--- src/rtl/power_test_pkg.sv ---
// Shared definitions for the power-load tile: mode codes, ui_in field positions,
// lane control struct and LFSR tap/seed helpers.
package power_test_pkg;

  localparam logic [1:0] MODE_IDLE   = 2'b00;
  localparam logic [1:0] MODE_TOGGLE = 2'b01;
  localparam logic [1:0] MODE_ADD    = 2'b10;
  localparam logic [1:0] MODE_LFSR   = 2'b11;

  localparam int UI_MODE_LSB    = 0;
  localparam int UI_MASK_LSB    = 2;
  localparam int UI_CNT_SEL_BIT = 6;
  localparam int UI_CLEAR_BIT   = 7;
  localparam int MAX_LANES      = 4;

  typedef struct packed {
    logic [1:0] mode;
    logic       lane_en;
    logic       clear;
  } lane_ctrl_t;

  function automatic logic [15:0] lfsr_taps(input int width);
    return (width == 16) ? 16'hB400 : 16'h00B8;
  endfunction

  // Seeds are lane+1 so no lane ever starts in the all-zero lock-up state.
  function automatic logic [15:0] lfsr_seed(input int lane);
    return 16'(lane + 1);
  endfunction

endpackage

--- src/rtl/power_load_lane.sv ---
// One activity lane: an accumulator plus a right-shifting Galois LFSR, updated by
// the shared mode/clear controls when this lane is enabled.
module power_load_lane
  import power_test_pkg::*;
#(
  parameter int WIDTH    = 8,
  parameter int LANE_IDX = 0
) (
  input  logic             clk,
  input  logic             rst,
  input  lane_ctrl_t       ctrl,
  input  logic [WIDTH-1:0] operand,
  output logic [WIDTH-1:0] acc
);

  localparam logic [WIDTH-1:0] TAPS = WIDTH'(lfsr_taps(WIDTH));
  localparam logic [WIDTH-1:0] SEED = WIDTH'(lfsr_seed(LANE_IDX));

  logic [WIDTH-1:0] lfsr, lfsr_nxt;

  assign lfsr_nxt = (lfsr >> 1) ^ (lfsr[0] ? TAPS : '0);

  // Clear beats mode and ignores lane_en so every lane restarts together.
  always_ff @(posedge clk or posedge rst) begin
    if (rst) begin
      acc  <= '0;
      lfsr <= SEED;
    end else if (ctrl.clear) begin
      acc  <= '0;
      lfsr <= SEED;
    end else if (ctrl.lane_en) begin
      case (ctrl.mode)
        MODE_TOGGLE: acc <= ~acc;
        MODE_ADD:    acc <= acc + operand;
        MODE_LFSR: begin
          lfsr <= lfsr_nxt;
          acc  <= lfsr_nxt;
        end
        default: ;
      endcase
    end
  end

endmodule

--- src/rtl/tt_um_power_load.sv ---
// Power-stress generator top: LANES switching lanes, masked XOR checksum through a
// DEPTH-stage pipe onto uo_out. Define POWER_LOAD_CYCLE_CNT_EN for the activity counter on uio.
module tt_um_power_load
  import power_test_pkg::*;
#(
  parameter int LANES = 4,
  parameter int WIDTH = 8,
  parameter int DEPTH = 2
) (
  input  logic       clk,
  input  logic       rst,
  input  logic       ena,
  input  logic [7:0] ui_in,
  input  logic [7:0] uio_in,
  output logic [7:0] uo_out,
  output logic [7:0] uio_out,
  output logic [7:0] uio_oe
);

  logic [1:0]             mode;
  logic [LANES-1:0]       mask;
  logic                   clear;
  logic [WIDTH-1:0]       operand;
  logic [LANES-1:0][WIDTH-1:0] lane_acc;
  logic [WIDTH-1:0]       chk_d;
  logic [DEPTH-1:0][WIDTH-1:0] pipe;

  assign mode    = ui_in[UI_MODE_LSB +: 2];
  assign mask    = ui_in[UI_MASK_LSB +: LANES];
  assign clear   = ena & ui_in[UI_CLEAR_BIT];
  assign operand = WIDTH'(uio_in);

  for (genvar g = 0; g < LANES; g++) begin : g_lane
    lane_ctrl_t ctrl;
    assign ctrl = '{mode: mode, lane_en: ena & mask[g], clear: clear};

    power_load_lane #(.WIDTH(WIDTH), .LANE_IDX(g)) u_lane (
      .clk     (clk),
      .rst     (rst),
      .ctrl    (ctrl),
      .operand (operand),
      .acc     (lane_acc[g])
    );
  end

  always_comb begin
    chk_d = '0;
    for (int i = 0; i < LANES; i++)
      if (mask[i]) chk_d ^= lane_acc[i];
  end

  // Pipe is deliberately left out of clear so it drains the pre-clear values.
  always_ff @(posedge clk or posedge rst) begin
    if (rst) begin
      pipe <= '0;
    end else begin
      pipe[0] <= chk_d;
      for (int k = 1; k < DEPTH; k++) pipe[k] <= pipe[k-1];
    end
  end

  assign uo_out = pipe[DEPTH-1][7:0];

`ifdef POWER_LOAD_CYCLE_CNT_EN
  logic [15:0] cnt;
  logic [7:0]  cnt_byte_q;

  always_ff @(posedge clk or posedge rst) begin
    if (rst) begin
      cnt <= '0;
    end else if (clear) begin
      cnt <= '0;
    end else if (ena && mode != MODE_IDLE && cnt != 16'hFFFF) begin
      cnt <= cnt + 16'd1;
    end
  end

  always_ff @(posedge clk or posedge rst) begin
    if (rst) cnt_byte_q <= '0;
    else     cnt_byte_q <= ui_in[UI_CNT_SEL_BIT] ? cnt[15:8] : cnt[7:0];
  end

  assign uio_out = cnt_byte_q;
  assign uio_oe  = 8'hFF;
`else
  assign uio_out = 8'h00;
  assign uio_oe  = 8'h00;
`endif

  logic unused_ok;
  assign unused_ok = ^{pipe[DEPTH-1], ui_in};

endmodule

--- config.mk ---
export PLATFORM = ihp-sg13g2
export DESIGN_NAME = tt_um_power_load
export DESIGN_NICKNAME = d
export VERILOG_FILES = /design/src/rtl/power_test_pkg.sv /design/src/rtl/power_load_lane.sv /design/src/rtl/tt_um_power_load.sv
export SDC_FILE = /design/constraint.sdc
export NUM_CORES = 1
export LEC_CHECK = 0
export ABC_AREA = 0
export ABC_CLOCK_PERIOD_IN_PS = 5000
export BUFFER_PORTS_ARGS = -buffer_cell sg13g2_buf_1
export CAP_MARGIN = 10
export CORE_MARGIN = 25
export CORE_UTILIZATION = 50
export CTS_CLUSTER_DIAMETER = 100
export DETAILED_ROUTE_END_ITERATION = 10
export GPL_TIMING_DRIVEN = 0
export HOLD_SLACK_MARGIN = 0.1
export PLACE_DENSITY = 0.69
export REMOVE_ABC_BUFFERS = 1
export SYNTH_ARGS = -nofsm -noshare
export SYNTH_HDL_FRONTEND = slang
export SYNTH_SLANG_ARGS = --single-unit
export TNS_END_PERCENT = 10
--- constraint.sdc ---
create_clock -name clk -period 5 [get_ports clk]
set_input_delay 0.5 -clock clk [delete_from_list [all_inputs] [get_ports clk]]
set_output_delay 0.5 -clock clk [all_outputs]
set_load 0.01 [all_outputs]
=== Word-level counts from Yosys, hierarchy flattened ===
Cells that the tools add are included.

* Register bits after elaboration: 80
* Input bits: 19
* Latch bits: 0
* Output and inout port bits: 24
* Logic and storage cells: 79
* ROM bits: 0
* Bits in writable memories: 0
* Memories kept: 0

* Multiplexer cells: 32
* Multipliers: 0
* Bitwise logic cells: 16
* $add $sub $neg: 4
* Div/mod/pow operators: 0
* Shift-type cells: 0
* Eq/ne operators: 3
* Magnitude comparators: 0
* Reduce and logical (&&, ||, !) cells: 14

{| class="wikitable"
|+ Operator list
! operator !! number
|-
| 8-bit two-way mux || 28
|-
| 8-bit one-hot mux with 3 select lines || 4
|-
| 8-bit adder || 4
|-
| 8-bit inverter || 4
|-
| 7-bit by 8-bit bitwise XOR with 8-bit output || 4
|-
| 8-bit bitwise XOR || 3
|-
| 2-bit AND reduction || 8
|-
| 2-bit nonzero test || 5
|-
| 1-bit bitwise AND || 5
|-
| 2-bit == test (second input constant) || 2
|-
| 4-bit nonzero test || 1
|-
| 2-bit by 1-bit == test with 1-bit output (second input constant) || 1
|}

=== Logic depth before layout (Yosys ltp) ===
Gate-level depths: netlist of run 1.

* Word-level depth: 7
* Depth in mapped cells: 10
* Gate-level depth less buffers: 7

=== Cells and area by module ===
From an unflattened synthesis of run 1, not the netlist that was laid out.

* Cells, all modules: 811
* Area total of the unflattened synthesis: 10676.5 um^2

{| class="wikitable"
|+ By module, submodules not included
! module !! cells an instance !! area each (um^2) !! times used !! seq. area each (um^2)
|-
| power_load_lane (g_lane[2].u_lane) || 186 || 2412.9 || 1 || 783.8
|-
| power_load_lane (g_lane[0].u_lane) || 174 || 2225.9 || 1 || 783.8
|-
| power_load_lane (g_lane[1].u_lane) || 174 || 2222.3 || 1 || 783.8
|-
| power_load_lane (g_lane[3].u_lane) || 174 || 2218.7 || 1 || 783.8
|-
| tt_um_power_load || 103 || 1596.7 || 1 || 783.8
|}

=== Worst setup path before layout of run 1 ===
OpenSTA, ideal clock, no wires.

* Kind: input to register
* Start point: input ena
* End point: register g_lane[3].u_lane.acc[7]
* Path slack: 3.482 ns
* Data arrival time: 1.402 ns
* Cell stages on the path: 9
* Required time: 4.884 ns
* Setup time: 0.116 ns
* Cells stage by stage: buf_2 nor2b_1 buf_2 and2_1 buf_2 nand2_2 or3_1 a21oi_1 or4_1

* Cells in the longest elaborated chain, start to end: 3
* Elaborated cells between the ends (all ways): 6

{| class="wikitable"
|+ RTL lines
! item !! RTL line !! RTL
|-
| start: declaration || tt_um_power_load.sv:12 || <nowiki>input logic ena,</nowiki>
|-
| 1-bit bitwise AND, on equally long branches || tt_um_power_load.sv:30, tt_um_power_load.sv:35 ||
|-
| 4-bit nonzero test (no line) or 2-bit nonzero test (tied branches) || n/a ||
|-
| 2-bit AND reduction (no line) || n/a ||
|-
| end signal: assignment || power_load_lane.sv:33 || <nowiki>MODE_TOGGLE: acc <= ~acc;</nowiki>
|-
| end signal: assignment || power_load_lane.sv:34 || <nowiki>MODE_ADD: acc <= acc + operand;</nowiki>
|-
| end signal: assignment || power_load_lane.sv:37 || <nowiki>acc <= lfsr_nxt;</nowiki>
|-
| end: declaration || power_load_lane.sv:13 || <nowiki>output logic [WIDTH-1:0] acc</nowiki>
|}

Parallel ways exist; a longest one is shown, timed or not.
A chain may end at the register's enable or synchronous reset.

=== Final worst setup path of run 1 ===
* Start point: input ui_in[0]
* End point: register g_lane[1].u_lane.lfsr[5]

* Cells in the longest elaborated chain, start to end: 3

{| class="wikitable"
|+ RTL lines
! item !! RTL line !! RTL
|-
| start: declaration || tt_um_power_load.sv:13 || <nowiki>input logic [7:0] ui_in,</nowiki>
|-
| 2-bit == test || power_load_lane.sv:32 || <nowiki>case (ctrl.mode)</nowiki>
|-
| 2-bit nonzero test (no line) || n/a ||
|-
| 2-bit AND reduction (no line) || n/a ||
|-
| end signal: assignment || power_load_lane.sv:36 || <nowiki>lfsr <= lfsr_nxt;</nowiki>
|-
| end: declaration || power_load_lane.sv:19 || <nowiki>logic [WIDTH-1:0] lfsr, lfsr_nxt;</nowiki>
|}

Every way passes these cells.

==> impl_metrics.env, run 1 <==
export IMPL_synth_avg_cell_area_sq_um=13.8
export IMPL_place_congestion=0.508
export IMPL_powerDensity_nw_per_um2=179
export IMPL_min_period_ns=2.24
export IMPL_worst_pin_slew_ns=0.408
export IMPL_maxSlewViolCount=0
export IMPL_hpwl_um=16900
export IMPL_ctsHoldBuffers=0
export IMPL_synth_largest_area_cell="dfrbpq_1"
export IMPL_vias_per_cell=6.97
export IMPL_cap_violations=0
export IMPL_p_sw_mw=0.390
export IMPL_clock_latency_ns=0.30
export IMPL_netlist_area_leader_share_pct=39.0
export IMPL_hold_class="reg -> reg"
export IMPL_seq_area_frac_synth_pct=39.0
export IMPL_final_area_sq_um=10700
export IMPL_synth_area_sq_um=10100
export IMPL_clock_path_buffers=2
export IMPL_diodes=0
export IMPL_wire_per_inst_um=29.1
export IMPL_routed_wl_um=22000
export IMPL_wl_metal2_um=10200
export IMPL_ys_ff_latch=80
export IMPL_fillers=1081
export IMPL_postPlaceCellArea_sq_um=9950
export IMPL_io_pin_count=43
export IMPL_clock_sinks=80
export IMPL_status="complete, but fails checks"
export IMPL_required_ns=5.18
export IMPL_synth_main_ff_cell="dfrbpq_1"
export IMPL_final_antenna_net_count=0
export IMPL_grt_ovfl_total=0
export IMPL_grt_max_degree=17
export IMPL_numCtsBuffers=17
export IMPL_pwr_share_comb_pct=12.4
export IMPL_final_setup_tns_ns=0
export IMPL_period_share_pct=44.9
export IMPL_grt_total_usage_pct=8.23
export IMPL_multi_input_area_sq_um=5080
export IMPL_power_switching_share_pct=20.4
export IMPL_yosysUniqueCellTypes=36
export IMPL_hold_viol=0
export IMPL_syn2layout_area_growth_pct=6.31
export IMPL_cts_resized=0
export IMPL_wl_metal4_um=2050
export IMPL_rsz0062_at_grt="no"
export IMPL_cts_setup_buffers=0
export IMPL_drt_iter0_markers=468
export IMPL_n_tap_cell=0
export IMPL_slew_headroom_pct=83.7
export IMPL_htreeDepth=4
export IMPL_skew_ns=0.0146
export IMPL_fmax_ghz=0.446
export IMPL_critPathLaunchType="primary input"
export IMPL_synthCells=728
export IMPL_seq_power_share_pct=51.7
export IMPL_dr_wl_metal3_um=9660
export IMPL_cts_tree="done"
export IMPL_setup_viol=0
export IMPL_die_h_um=192
export IMPL_dr_pass1_iters=5
export IMPL_ir_drop_v=0.00262
export IMPL_vias=5274
export IMPL_fp_dieArea_sq_um=36800
export IMPL_crit_fanout=8
export IMPL_leakagePower_nw=628
export IMPL_drv_fanout=1
export IMPL_grt_pass1_wl_um=34300
export IMPL_die_width_um=192
export IMPL_p_int_mw=1.52
export IMPL_pwr_share_clk_pct=35.9
export IMPL_cts_root_buffer="buf_8"
export IMPL_cp_arrival_ns=2.42
export IMPL_grt_pass1_vias=5014
export IMPL_coreArea_sq_um=19700
export IMPL_violations="fanout limit"
export IMPL_crit_type="in -> reg"
export IMPL_final_seq_area_sq_um=3920
export IMPL_drc_errors=0
export IMPL_end_kind="flop"
export IMPL_portBuffers=25
export IMPL_rows=37
export IMPL_drive_gt1_share_pct=3.04
export IMPL_yosys_warnings=1
export IMPL_finalNetCount=778
export IMPL_start_util_pct=51.0
export IMPL_antenna_found_initial=0
export IMPL_yosys_top_cells_area="dfrbpq_1, nand2_1, o21ai_1, xnor2_1, a22oi_1"
export IMPL_clk_pin_slew_worst_paths_ns=0.03
==> routing by layer <==
metal	part of all wire (%)	vias up	global-route usage [%]
Metal4	9.3	13	0.439
Metal3	44	308	12.8
Metal2	46	2426	20.6
Metal5	0.50	-	0
Metal1	-	2527	-
==> cells in the mapped netlist (all sizes together) (5+ instances only) <==
cell and n:
buf 84, o21ai 86, nor2 45, nor4 5, or2 7, xor2 15
or3 6, a21oi 26, nand2 122, dfrbpq 80, inv 43, a221oi 8
a21o 13, a22oi 52, and2 16, nand2b 13, xnor2 53, nor3 14
nand3 23
==> critical path: stages <==
cell      delay (ns)
buf_1           0.05
buf_1           0.13
buf_1           0.23
buf_1           0.24
inv_1           0.07
buf_1           0.17
nor2_1          0.15
buf_1           0.27
a21oi_1         0.12
nand2b_1        0.23
and2_1          0.14
a21o_1          0.10
==> power by group through the flow <==
stage | clock (mW) | sequential, mW | combinational, mW
6_report | 0.687 | 0.990 | 0.237
4_1_cts | 0.696 | 0.989 | 0.235
3_5_place_dp | 0 | 0.997 | 0.234
3_3_place_gp | 0 | 1.00 | 0.209
5_1_grt | 0.724 | 0.995 | 0.263
2_1_floorplan | 0 | 0.997 | 0.145
==> worst paths after layout <==
check	from	to	slack, ns	cells past startpoint
worst max-delay path	ui_in[0]	g_lane[1].u_lane.lfsr[5]	2.76	12
worst min-delay path	pipe[5]	uo_out[5]	0.18	0
worst max register to register	g_lane[0].u_lane.acc[1]	g_lane[0].u_lane.acc[5]	3.53	7
worst min register to register	pipe[5]	uo_out[5]	0.18	0
max in group asynchronous	rst	uo_out[0]	3.58	6
min in group asynchronous	rst	g_lane[2].u_lane.acc[1]	0.75	3
==> state kept, by name (all words and copies together), names as in the netlist <==
| register | cells |
|---|---|
| uo_out | 8 |
| g_lane.u_lane.acc | 32 |
| g_lane.u_lane.lfsr | 32 |
| pipe | 8 |
==> layout make-up <==
| class | count | share of cell area (%) |
|---|---|---|
| clock buffers | 17 | 7.00 |
| flip-flops and latches | 80 | 36.6 |
| inverters | 43 | 2.26 |
| multi-input cells | 520 | 47.5 |
| tie cells | 16 | 1.09 |
| repair buffers | 81 | 5.50 |
==> per-stage QoR <==
step | utilization, % | hold slack, ns | worst slack [ns] | total power, mW | cells
after global placement | 48.3 | 0.185 | 1.86 | 1.21 | 684
after floorplan | - | 0.184 | 2.90 | 1.14 | 659
after detailed placement | 50.4 | 0.184 | 2.49 | 1.23 | 740
after global routing | 54.2 | 0.142 | 2.58 | 1.98 | 757
final | 54.2 | 0.177 | 2.76 | 1.91 | 757
after CTS | 54.2 | 0.183 | 2.79 | 1.92 | 757
==> placed cells by master (no fill, tap or decap) <==
master | synthesis | final
a21o_1 | 13 | 13
a21oi_1 | 26 | 26
a221oi_1 | 8 | 8
a22oi_1 | 52 | 52
and2_1 | 16 | 16
and3_1 | 1 | 1
and4_1 | 1 | 1
buf_1 | 66 | 81
buf_16 | 1 | 16
buf_8 | 8 | 1
dfrbpq_1 | 80 | 80
inv_1 | 41 | 41
inv_2 | 1 | 1
inv_4 | 1 | 1
mux2_1 | 3 | 3
mux2_2 | 1 | 1
nand2_1 | 121 | 121
nand2_2 | 1 | 1
nand2b_1 | 13 | 13
nand3_1 | 23 | 23
nand4_1 | 3 | 3
nor2_1 | 44 | 44
nor2_2 | 1 | 1
nor2b_1 | 4 | 4
nor3_1 | 13 | 13
nor3_2 | 1 | 1
nor4_1 | 5 | 5
o21ai_1 | 86 | 86
or2_1 | 7 | 7
or3_1 | 6 | 6
or4_1 | 3 | 3
tielo | 1 | 16
xnor2_1 | 53 | 53
xor2_1 | 15 | 15
==> cell families (layout without fill, tap and decap cells) <==
family                 Yosys count  in the layout  synth area share [%]
XOR/XNOR                        68             68                  9.81
flip-flops                      80             80                  39.0
AO/OA/AOI/OAI                  185            185                  18.5
buffers and inverters          127            141                  10.5
other                            1             16                0.0721
AND/OR/NAND/NOR                263            263                  21.5
multiplexers                     4              4                 0.739
No activity file was read; power rests on OpenSTA's default activity.
==> inputs of run 2 (changes only) <==
Settings changed: ABC_AREA 0 to 1, ABC_CLOCK_PERIOD_IN_PS 5000 to 2200, PLACE_DENSITY 0.69 to 0.7.
Clock period 5 ns to 2.2 ns, I/O delays scaled along.
==> run 2 against run 1 <==
Effect of this change: the flow still finishes with violations (fanout limit); design area down 9.2%; area after synthesis down 7.9%; cell count down 3.8%; routed wire length down 13%; worst setup slack worse by 2.5 ns; sequential share of layout area up 3.7 points; synthesized cell count down 5.8%; worst hold slack worse by 0.0077 ns; power up 110%; die area down 5.9%; flip-flop and latch count unchanged; critical path type unchanged; critical endpoint is now g_lane[3].u_lane.acc[4]; largest cell class unchanged.
==> impl_metrics.env, run 2 <==
export IMPL_status="complete, but fails checks"
export IMPL_violations="fanout limit"
export IMPL_setup_viol=0
export IMPL_clock_sinks=80
export IMPL_worst_r2r_startpoint="g_lane[3].u_lane.acc[1]"
export IMPL_end_kind="flop"
export IMPL_yosys_top_cells_area="dfrbpq_1, nand2_1, o21ai_1, nand3_1, inv_1"
export IMPL_grt_pass1_vias=4415
export IMPL_seq_area_frac_synth_pct=42.3
export IMPL_seq_power_share_pct=59.6
export IMPL_synth_compound_area_share_pct=15.6
export IMPL_powerDensity_nw_per_um2=405
export IMPL_final_antenna_net_count=0
export IMPL_hold_viol=0
export IMPL_final_cell_mix="nand2_1, o21ai_1, dfrbpq_1, inv_1, buf_1"
export IMPL_vias_per_cell=6.22
export IMPL_skew_ns=0.00971
export IMPL_synthTopCellsByCount="nand2_1, o21ai_1, dfrbpq_1"
export IMPL_rows=35
export IMPL_synth_main_ff_cell="dfrbpq_1"
export IMPL_final_common_cell="nand2_1"
export IMPL_p_sw_mw=0.890
export IMPL_p_int_mw=3.04
export IMPL_r2r_slack_ns=0.81
export IMPL_synth_xor_area_share_pct=7.99
export IMPL_required_ns=2.40
export IMPL_place_ws_ns=-0.0950
export IMPL_synth_comb_area_leader="simple AND/OR/NAND/NOR gates"
export IMPL_holdPathStages=4
export IMPL_portBuffers=25
export IMPL_synthMuxAreaShare_pct=0
export IMPL_synthCells=686
export IMPL_busiest_layer="Metal2"
export IMPL_worst_slack_ns=0.243
export IMPL_r2r_end="g_lane[3].u_lane.acc[6]"
export IMPL_diodes=0
export IMPL_grt_metal2_usage_pct=19.0
export IMPL_netlist_area_leader_share_pct=42.3
export IMPL_antenna_found_initial=0
export IMPL_die_width_um=186
export IMPL_cap_violations=0
export IMPL_syn2layout_area_growth_pct=4.76
export IMPL_power_switching_share_pct=22.6
export IMPL_synth_largest_area_cell="dfrbpq_1"
export IMPL_n_tap_cell=0
export IMPL_worst_pin_slew_ns=0.576
export IMPL_crit_type="in -> reg"
export IMPL_maxSlewViolCount=0
export IMPL_cts_tree="done"
export IMPL_hold_class="in -> reg"
export IMPL_synth_avg_cell_area_sq_um=13.5
export IMPL_reg_largest_list="g_lane.u_lane.acc (32), g_lane.u_lane.lfsr (32)"
export IMPL_wire_per_inst_um=26.4
export IMPL_numCtsBuffers=17
export IMPL_clock_latency_ns=0.34
export IMPL_place_congestion=0.519
export IMPL_dr_pass1_iters=5
export IMPL_holdCritStartpoint="ui_in[3]"
export IMPL_grt_metal3_usage_pct=12.6
export IMPL_drt_iter0_markers=208
export IMPL_cts_setup_buffers=0
export IMPL_slew_headroom_pct=77.0
export IMPL_fmax_ghz=0.511
export IMPL_die_h_um=186
export IMPL_routed_wl_um=19200
export IMPL_rsz0062_at_grt="no"
export IMPL_io_pin_count=43
export IMPL_yosys_area_share_simple_pct=23.4
export IMPL_drive_gt1_share_pct=8.38
export IMPL_grt_total_usage_pct=7.81
export IMPL_start_util_pct=51.8
export IMPL_drv_fanout=1
export IMPL_postPlaceCellArea_sq_um=9320
export IMPL_ctsHoldBuffers=0
export IMPL_synthMostInstantiatedCell="nand2_1"
export IMPL_grt_max_degree=17
export IMPL_drc_errors=0
export IMPL_hpwl_um=15000
export IMPL_vias=4526
export IMPL_hold_end="pipe[6]"
export IMPL_final_setup_tns_ns=0
export IMPL_clk_pin_slew_worst_paths_ns=0.03
export IMPL_yosysUniqueCellTypes=25
export IMPL_coreArea_sq_um=17900
export IMPL_period_share_pct=89.0
export IMPL_crit_fanout=8
export IMPL_min_period_ns=1.96
export IMPL_grt_util_metal4_pct=0.302
export IMPL_grt_ovfl_total=0
export IMPL_r2r_worst_path_cells=15
export IMPL_cts_root_buffer="buf_4"
export IMPL_htreeDepth=4
export IMPL_yosys_warnings=1
export IMPL_cts_resized=0
export IMPL_pwr_share_comb_pct=16.6
export IMPL_fp_dieArea_sq_um=34700
export IMPL_cp_arrival_ns=2.16
export IMPL_critPathLaunchType="primary input"
export IMPL_leakagePower_nw=558
export IMPL_ys_ff_latch=80
export IMPL_clock_path_buffers=2
export IMPL_pwr_share_clk_pct=23.8
export IMPL_ir_drop_v=0.0150
export IMPL_finalNetCount=749
export IMPL_synth_area_sq_um=9270
export IMPL_final_area_sq_um=9710
export IMPL_grt_pass1_wl_um=30100
## run 2: cell type report
type / count / area (sq um)
fillers: 1010 / 8200
clock buffers: 17 / 392
tie cells: 16 / 116
repair buffers: 67 / 486
inverters: 81 / 446
flip-flops and latches: 80 / 3920
multi-input cells: 467 / 4350
## run 2: logic make-up (layout without fill, tap and decap cells)
kind of cell           after synthesis  count (layout)
XOR/XNOR                            51              51
other                                1              16
buffers and inverters              138             165
flip-flops                          80              80
AND/OR/NAND/NOR                    263             263
AO/OA/AOI/OAI                      153             153
## run 2: worst max-delay path by stage
stage | startpoint | end | cells after the start
6_report | ui_in[1] | g_lane[3].u_lane.acc[4] | 15
5_1_grt | ui_in[1] | g_lane[3].u_lane.acc[4] | 15
4_1_cts | ui_in[1] | g_lane[3].u_lane.acc[4] | 15
3_5_place_dp | ui_in[1] | g_lane[3].u_lane.acc[5] | 15
3_3_place_gp | ui_in[1] | g_lane[3].u_lane.acc[5] | 9
2_1_floorplan | rst | g_lane[0].u_lane.acc[0] | 1
## run 2: power groups by stage
stage          Combinational, mW  Sequential, mW  Clock (mW)
6_report                   0.651            2.34       0.935
5_1_grt                    0.733            2.36        1.00
4_1_cts                    0.646            2.34       0.946
3_5_place_dp               0.642            2.36           0
3_3_place_gp               0.594            2.37           0
2_1_floorplan              0.445            2.35           0
## run 2: critical path, cell delays in order
cell and delay (ns):
buf_1 0.21, inv_1 0.06, buf_1 0.13, buf_1 0.19, buf_1 0.21, nor2_2 0.07, buf_1 0.20, buf_1 0.24
inv_1 0.09, buf_1 0.19, a21oi_1 0.13, o21ai_1 0.07, nand3_1 0.05, nand2_1 0.05, o21ai_1 0.05
## run 2: layer usage
metal   part of all wire, %  vias up  routed length, um
Metal4                  5.9        0               1140
Metal1                    -     2307                  -
Metal5                    0        -                  0
Metal2                   48     2051               9250
Metal3                   46      168               8800
## run 2: through the flow
step	power, mW	hold slack [ns]	std cells	utilization [%]
detailed placement	3.01	0.184	711	52.0
global placement	2.96	0.185	669	50.3
finish	3.93	0.169	728	54.2
CTS	3.94	0.161	728	54.2
global route	4.10	0.171	728	54.2
floorplan	2.80	0.184	644	-
